File: src/rtl/day_of_week_ctrl.sv
// Day-of-week register with RUN/SET modes, button edge conditioning and SET-mode blink.
// Drives day_idx (always 0..6) to the downstream day-name 7-segment decoders.

module dow_btn_cond (
   input  logic clk,
   input  logic rst,
   input  logic btn,
   output logic pulse
);
   logic s1, s2, prev;

   always_ff @(posedge clk) begin
      if (rst) begin
         s1   <= 1'b0;
         s2   <= 1'b0;
         prev <= 1'b0;
      end else begin
         s1   <= btn;
         s2   <= s1;
         prev <= s2;
      end
   end

   assign pulse = s2 & ~prev;
endmodule

module day_of_week_ctrl #(
   parameter int BLINK_DIV = 25000000,
   parameter int DAY_RESET = 0
) (
   input  logic       clk,
   input  logic       rst,
   input  logic       btn_mode,
   input  logic       btn_up,
   input  logic       btn_down,
   input  logic       day_tick,
   output logic [2:0] day_idx,
   output logic       set_mode,
   output logic       blink,
   output logic       week_wrap
);
   localparam int NUM_BTN = 3;
   localparam int CW      = $clog2(BLINK_DIV);
   localparam logic [CW-1:0] CNT_MAX = CW'(BLINK_DIV - 1);

   typedef enum logic {ST_RUN, ST_SET} state_t;

   state_t               state;
   logic [CW-1:0]        cnt;
   logic [NUM_BTN-1:0]   btn_raw;
   logic [NUM_BTN-1:0]   btn_edge;
   logic                 mode_e, up_e, down_e;

   assign btn_raw = {btn_down, btn_up, btn_mode};

   genvar g;
   generate
      for (g = 0; g < NUM_BTN; g++) begin : g_btn
         dow_btn_cond u_cond (
            .clk   (clk),
            .rst   (rst),
            .btn   (btn_raw[g]),
            .pulse (btn_edge[g])
         );
      end
   endgenerate

   assign mode_e = btn_edge[0];
   assign up_e   = btn_edge[1];
   assign down_e = btn_edge[2];

   function automatic logic [2:0] inc7(input logic [2:0] d);
      return (d >= 3'd6) ? 3'd0 : d + 3'd1;
   endfunction

   function automatic logic [2:0] dec7(input logic [2:0] d);
      return (d == 3'd0 || d > 3'd6) ? 3'd6 : d - 3'd1;
   endfunction

   always_ff @(posedge clk) begin
      if (rst) begin
         state     <= ST_RUN;
         day_idx   <= 3'(DAY_RESET);
         set_mode  <= 1'b0;
         blink     <= 1'b1;
         week_wrap <= 1'b0;
         cnt       <= '0;
      end else begin
         week_wrap <= 1'b0;
         case (state)
            ST_RUN: begin
               // Midnight advance and mode entry may land on the same edge.
               if (day_tick) begin
                  day_idx <= inc7(day_idx);
                  if (day_idx == 3'd6) week_wrap <= 1'b1;
               end
               blink <= 1'b1;
               cnt   <= '0;
               if (mode_e) begin
                  state    <= ST_SET;
                  set_mode <= 1'b1;
               end
            end
            ST_SET: begin
               if (mode_e) begin
                  state    <= ST_RUN;
                  set_mode <= 1'b0;
                  blink    <= 1'b1;
                  cnt      <= '0;
               end else if (up_e || down_e) begin
                  if (up_e && !down_e)      day_idx <= inc7(day_idx);
                  else if (down_e && !up_e) day_idx <= dec7(day_idx);
                  blink <= 1'b1;
                  cnt   <= '0;
               end else if (cnt == CNT_MAX) begin
                  cnt   <= '0;
                  blink <= ~blink;
               end else begin
                  cnt <= cnt + 1'b1;
               end
            end
            default: begin
               state    <= ST_RUN;
               set_mode <= 1'b0;
               blink    <= 1'b1;
               cnt      <= '0;
            end
         endcase
      end
   end
endmodule

File: config.mk
export PLATFORM = ihp-sg13g2
export DESIGN_NAME = day_of_week_ctrl
export DESIGN_NICKNAME = d
export VERILOG_FILES = /design/src/rtl/day_of_week_ctrl.sv
export SDC_FILE = /design/constraint.sdc
export NUM_CORES = 1
export LEC_CHECK = 0
export ABC_AREA = 1
export BUFFER_PORTS_ARGS = -buffer_cell sg13g2_buf_4
export CAP_MARGIN = 20
export CORE_MARGIN = 35
export CORE_UTILIZATION = 37
export DETAILED_ROUTE_END_ITERATION = 8
export PLACE_DENSITY = 0.65
export SLEW_MARGIN = 20
export SYNTH_ARGS = -nofsm -noshare
export SYNTH_HDL_FRONTEND = slang
export SYNTH_SLANG_ARGS = --single-unit
File: constraint.sdc
create_clock -name clk -period 1.3 [get_ports clk]
set_input_delay 0.39 -clock clk [delete_from_list [all_inputs] [get_ports clk]]
set_output_delay 0.39 -clock clk [all_outputs]
set_load 0.05 [all_outputs]
==> results of run 1 <==
registers in the layout, indices dropped and copies added, names as in the netlist:
register	cells
week_wrap	1
g_btn.u_cond.s2	3
set_mode	1
g_btn.u_cond.prev	3
blink	1
cnt	25
day_idx	3
g_btn.u_cond.s1	3
state	1
per-stage QoR:
step	cell area, µm²	worst slack [ns]
finish	4349	-0.08655
global placement	3964	-0.02361
floorplan	3680	-0.1331
CTS	4180	-0.02604
detailed placement	3964	-0.03889
global route	4349	-0.1697
how the worst max path moves through the flow:
| stage | end | start |
|---|---|---|
| 2_1_floorplan | cnt[24] | cnt[1] |
| 3_3_place_gp | cnt[11] | rst |
| 3_5_place_dp | cnt[24] | cnt[1] |
| 4_1_cts | cnt[24] | cnt[1] |
| 5_1_grt | cnt[17] | cnt[1] |
| 6_report | cnt[24] | cnt[1] |
final cells by class:
| type | instances | area [µm²] |
|---|---|---|
| clock buffers | 9 | 130.6 |
| fillers | 514 | 4316 |
| repair buffers | 38 | 426.4 |
| clock inverters | 7 | 38.10 |
| flip-flops and latches | 41 | 2014 |
| tie cells | 41 | 297.6 |
| multi-input cells | 130 | 1252 |
| inverters | 34 | 190.5 |
power breakdown:
group	total, µW	switching (µW)	internal [µW]
registers	1740	13.2	1720
clock network	566	296	270
logic	107	64.9	42.2
cell families after synthesis:
family          count (synthesis)  share of synthesized area
simple gates                  112                     0.2901
other cells                     1                   0.002145
xor+xnor                        2                   0.008579
compound gates                 16                    0.04450
flops                          41                     0.5936
buf+inv                        37                    0.06113
metal layers:
| layer | vias to the layer above | share of wire | GRT usage |
|---|---|---|---|
| Metal5 | - | 0 | 0 |
| Metal2 | 605 | 0.59 | 0.06792 |
| Metal1 | 839 | - | - |
| Metal4 | 0 | 0.010 | 0 |
| Metal3 | 14 | 0.40 | 0.03753 |
timing repair:
item | in CTS | in global routing
setup endpoints to repair | 8 | 26
setup buffers | 6 | 3
gates resized for setup | 2 | 29
pin swaps | 2 | 9
cells in the final DEF, fill, tap and decap left out, drive strengths merged:
cell and instances:
buf 47, tiehi 41, inv 41, dfrbpq 41, nor2 36, nor3 27, nand2 16, nor2b 12
a21oi 9, nand3 7, o21ai 6, nand2b 5, nor4 4, nand4 3, xnor2 2, and4 1
and2 1, a221oi 1
worst register-to-register path, delay by kind of cell, from the launching register on:
kind          cells  stage delay, ns
simple gates      9            0.96
flops             1            0.19
buf+inv           1            0.12
==> run metrics, run 1 <==
Tmin final approximately 1.4 ns; vias post-DR roughly 1500; I/O pin cnt 12; Fin Hold WS ~0.26 ns; port buffer count 11; Final Hold Viols 0; Max H-tree Level 3; Die Ht 165.6 µm; largest net degree at the start of global routing 9; final setup margin -0.08655 ns; hold_buf cts 0; Avg WL per Cell about 17 µm; PwrDens about 550 nW/µm²; Die ar. between 20000 and 30000 µm²; Crit. End Element register; post-DR vias/cell roughly 4.9; terminus of the critical flop-to-flop path cnt[24]; Max-Cap Viols 0; WHS Endpoint g_btn[0].u_cond.s2; CP Class register to register; fin cells 300; Area Growth Syn to Fin 28.53%; CP most frequent cell nor3_2; n_diodes 0; Final Wtd Congestion around 0.47; outcome finished with violations; synthesized cell area 3384 µm²; sequential-to-total area share from yosys stat 0.5936; Syn Area/Cell 16.19 µm²; Reg2Reg Depth 10; max-fanout violation count 0; Setup Viol. Count Final 10; leading cell types by count after synthesis 41 x dfrbpq_1, 35 x nor2_1, 34 x inv_1; Tcrit/Tclk final 1.067; grt total ovfl 0; hold depth 1; CTS tree built; Pwr Total 2411 µW; Routed Antenna Nets 0; Hold Path Class register to register; ratio of cells with drive above 1 in the final layout 0.2000; Worst-Skew Late Latency roughly 0.23 ns; cts bufs inserted 9; worst r2r src cnt[1]; Rows 24; die width 165.6 µm; CP required roughly 1.4 ns; Initial Util 0.3905; CP Cell Sequence nand2_2 -> nor3_2 -> nand4_1 -> nor3_2 -> nand4_1 -> buf_4 -> nor3_2 -> nand3_1 -> nand2b_2 -> nor2b_2; Netlist cell types 23; Worst IR Drop VDD 5623 µV; vias in the first global route around 1500; Leakage 0.2846 µW; most numerous cell in the Yosys netlist dfrbpq_1; fin util 0.5019; Starting DRT DRC Count 37; worst-path fanout max 4; n_taps 0; hold wc startpoint g_btn[0].u_cond.s1; RSZ-0062 raised after global routing true; initial antenna violation count 0; Reg clk slew, reported paths ~0.040 ns; Worst Tran Pin Value 0.2563 ns; DR WL Metal4 approximately 50 µm; DR WL Metal3 1986 µm; top_reg_cell synth dfrbpq_1; placed cell count 275; Synth area leaders dfrbpq_1 59%, nor2_1 7.5%, nor3_1 6.4%, inv_1 5.5%, nand2_1 3.2%; Worst Path Buf+Inv 1; setup TNS -0.4058 ns; Cells after Synth roughly 210; Synth top area share 0.5936; post-synth top area cell dfrbpq_1; drt drc 0; Total Routing Usage GR 0.02554; Max Buffers Root-to-Sink 2; CTS root buf buf_4; first-pass GRT wire length about 8000 µm; Metal2 Wirelength just under 3000 µm; final slew viol count 0; Critical Path AT about 1.5 ns; Post-Route WL 4984 µm; Core Region 8666 µm²; nets@finish 301; Critical Path Source Type register; WP depth 10; Top delay family on crit path simple AND/OR/NAND/NOR gates; R2R Setup Slk -0.09 ns; Slew Limit Headroom 0.8978; CTS sink cnt 41; max frequency 721.2 MHz; DP HPWL 3557 µm; failing checks setup timing; Synth warnings 1; Clock Skews slightly below 0.006 ns; CP max-delay cell dfrbpq_2; max incr delay on CP 0.19 ns; DR pass1 iterations 4; synthesis-stage register bit count 41
No activity file was read; power rests on OpenSTA's default activity.
==> inputs of run 2 (changes only) <==
- ABC_AREA: 1 -> not set
- PLACE_DENSITY: 0.65 -> 0.64
==> run 2 against run 1 <==
Effect of this change:
- the run now ends clean
- sequential share of layout area is 1.2 points higher
- cell area is 2.8% lower
- cell count down 11%
- sequential power is essentially flat
- worst hold slack about the same
- sequential cell count did not move
- critical path depth shrank 4
- fmax increased by 16%
- clock power is 1% lower
- clock skew shrank 0.0028 ns
- worst setup slack better by 0.19 ns
- critical path type unchanged
- largest power group unchanged
==> run metrics, run 2 <==
Critical Path AT 1.31 ns (-0.19 ns); Final Wtd Congestion 0.4598 (-1.4%); I/O pin cnt 12 (unchanged); Synth warnings 1 (unchanged); Starting DRT DRC Count 49 (+32%); Slew Limit Headroom 0.8759 (-0.02184); CP Class register to register; Clock Skews 0.003114 ns (-0.002759 ns); ratio of cells with drive above 1 in the final layout 0.1090 (-0.09098); Cells after Synth 196 (-6.2%); setup TNS 0 ns (+0.4058 ns); Post-Route WL 4963 µm (-0.42%); Setup Viol. Count Final 0 (-10); Synth area leaders dfrbpq_1 55%, xnor2_1 6.4%, nor2_1 5.8%, xor2_1 4.0%, nand2_1 2.8%; PwrDens 571.0 nW/µm² (+3.0%); most frequent cells in the layout 41 x dfrbpq_1, 41 x tiehi, 29 x nor2_1, 20 x buf_4, 16 x xnor2_1; initial antenna violation count 0 (unchanged); Crit. End Element register; largest net degree at the start of global routing 9 (unchanged); Tmin final 1.194 ns (-0.1926 ns); max-fanout violation count 0 (unchanged); Initial Util 0.3882 (-0.002339); CTS sink cnt 41 (unchanged); post-DR vias/cell 5.207 (+7.1%); Fillers 575 (+12%); CP required 1.42 ns (about the same); sequential-to-total area share from yosys stat 0.5538 (-0.03978); Netlist cell types 30 (+30%); n_taps 0 (unchanged); worst-path fanout max 7 (+3); drt drc 0 (unchanged); fin cells 266 (-11%); Total Routing Usage GR 0.02526 (-0.0002856); R2R Setup Slk 0.11 ns (+0.19 ns); fin util 0.4526 (-0.04926); RSZ-0062 raised after global routing false; Core Region 9344 µm² (+7.8%); Synth top area share 0.5538 (-0.03978); hold wc startpoint g_btn[0].u_cond.s1; CP max-delay cell dfrbpq_1; placed cell count 249 (-9.5%); synthesis-stage register bit count 41 (unchanged); Die ar. 28560 µm² (+4.1%); Top delay family on crit path simple AND/OR/NAND/NOR gates; Routed Antenna Nets 0 (unchanged); max incr delay on CP 0.23 ns (+0.04 ns); final setup margin 0.1061 ns (+0.1926 ns); CP Cell Sequence and4_1 -> nand4_1 -> buf_2 -> nor4_1 -> xnor2_1 -> nor2_1; CTS tree built; Max-Cap Viols 0 (unchanged); synthesized cell area 3627 µm² (+7.2%); n_diodes 0 (unchanged); Worst Tran Pin Value 0.3111 ns (+0.05476 ns); Avg WL per Cell 18.66 µm (+12%); Worst-Skew Late Latency 0.23 ns (about the same); Area Growth Syn to Fin 16.61%; vias post-DR 1385 (-5.0%); pre-CTS setup slack 0.08844 ns (+0.1273 ns); outcome completed; Worst IR Drop VDD 2521 µV (-55%); hold depth 1 (unchanged); DR pass1 iterations 4 (unchanged); Final Hold Viols 0 (unchanged); final slew viol count 0 (unchanged); cts bufs inserted 9 (unchanged); DP HPWL 3685 µm (+3.6%); terminus of the critical flop-to-flop path cnt[20]; first-pass GRT wire length 8092 µm (-1.1%); WHS Endpoint g_btn[0].u_cond.s2; Worst Path Buf+Inv 1 (unchanged); Hold Path Class register to register; port buffer count 11 (unchanged); Top reg by flops cnt; Syn Area/Cell 18.51 µm² (+14%); die width 169.0 µm (+2.0%); Reg2Reg Depth 6 (-4); nets@finish 267 (-11%); grt total ovfl 0 (unchanged); top_reg_cell synth dfrbpq_1; worst r2r src cnt[0]; vias in the first global route 1407 (-3.1%); Max Buffers Root-to-Sink 2 (unchanged); Max H-tree Level 3 (unchanged); CTS root buf buf_4; max FFs per register 25 (unchanged); Leakage 0.3308 µW (+16%); Rows 25 (+4.2%); hold_buf cts 0 (unchanged); Reg clk slew, reported paths 0.04 ns (about the same); leading cell types by count after synthesis 41 x dfrbpq_1, 29 x nor2_1, 16 x xnor2_1; Tcrit/Tclk final 0.9184 (-0.1482); Die Ht 169.0 µm (+2.0%); most numerous cell in the Yosys netlist dfrbpq_1; post-synth top area cell dfrbpq_1; max frequency 837.6 MHz (+16%); Critical Path Source Type register
[run 2: cell count changes after synthesis, sizes merged, moves of 4 or more]
cell and delta:
inv -28, nor3 -23, xnor2 +14, xor2 +10
nor2 -7, nand4 +6, and2 +5, nor4 +5
a21oi -4, and3 +4, o21ai -4
[run 2: worst max-delay path by stage]
stage / startpoint / end / slack [ns] / cells after the start
6_report: cnt[0] / cnt[20] / 0.11 / 6
5_1_grt: cnt[0] / cnt[20] / 0.01 / 6
4_1_cts: cnt[11] / cnt[3] / 0.07 / 6
3_5_place_dp: rst / cnt[0] / 0.09 / 5
3_3_place_gp: cnt[0] / cnt[21] / 0.08 / 6
2_1_floorplan: cnt[11] / cnt[19] / 0.22 / 6
[run 2: area by class of cell]
| type | instances | area (µm²) | share of cell area |
|---|---|---|---|
| Sequential cell | 41 | 2009 | 0.4749 |
| Inverter | 6 | 32.66 | 0.007722 |
| Tie cell | 41 | 297.6 | 0.07036 |
| Clock buffer | 9 | 130.6 | 0.03089 |
| Timing Repair Buffer | 19 | 225.0 | 0.05320 |
| Clock inverter | 7 | 38.10 | 0.009009 |
| Multi-Input combinational cell | 143 | 1497 | 0.3539 |
[run 2: power by group]
group / internal, µW / total [µW] / switching (µW)
clock: 270 / 560 / 290
combinational: 47.4 / 116 / 68.5
sequential: 1730 / 1740 / 13.9
total: 2040 / 2410 / 372
[run 2: metrics by stage]
| step | power [µW] | hold slack (ns) | cell area, µm² |
|---|---|---|---|
| floorplan | 1839 | 0.2464 | 3917 |
| global placement | 1873 | 0.2475 | 4041 |
| detailed placement | 1875 | 0.2492 | 4041 |
| CTS | 2437 | 0.2647 | 4209 |
| global route | 2505 | 0.2696 | 4229 |
| finish | 2415 | 0.2612 | 4229 |
[run 2: cells by family after synthesis]
family,Yosys count,share of synthesized area
simple gates,106,0.2711
flops,41,0.5538
xor+xnor,26,0.1041
buf+inv,11,0.03452
compound gates,9,0.02450
mux,2,0.01001
other cells,1,0.002001
[run 2: layer usage]
layer,vias up,track usage,routed length (µm)
Metal5,-,0,0
Metal4,0,0,0
Metal3,0,0.03866,2148
Metal2,600,0.06516,2814
Metal1,785,-,-
[run 2: timing repair]
item | CTS | global route
setup endpoints to repair | 0 | 6
gates resized for setup | 0 | 2
setup buffers | 0 | 1
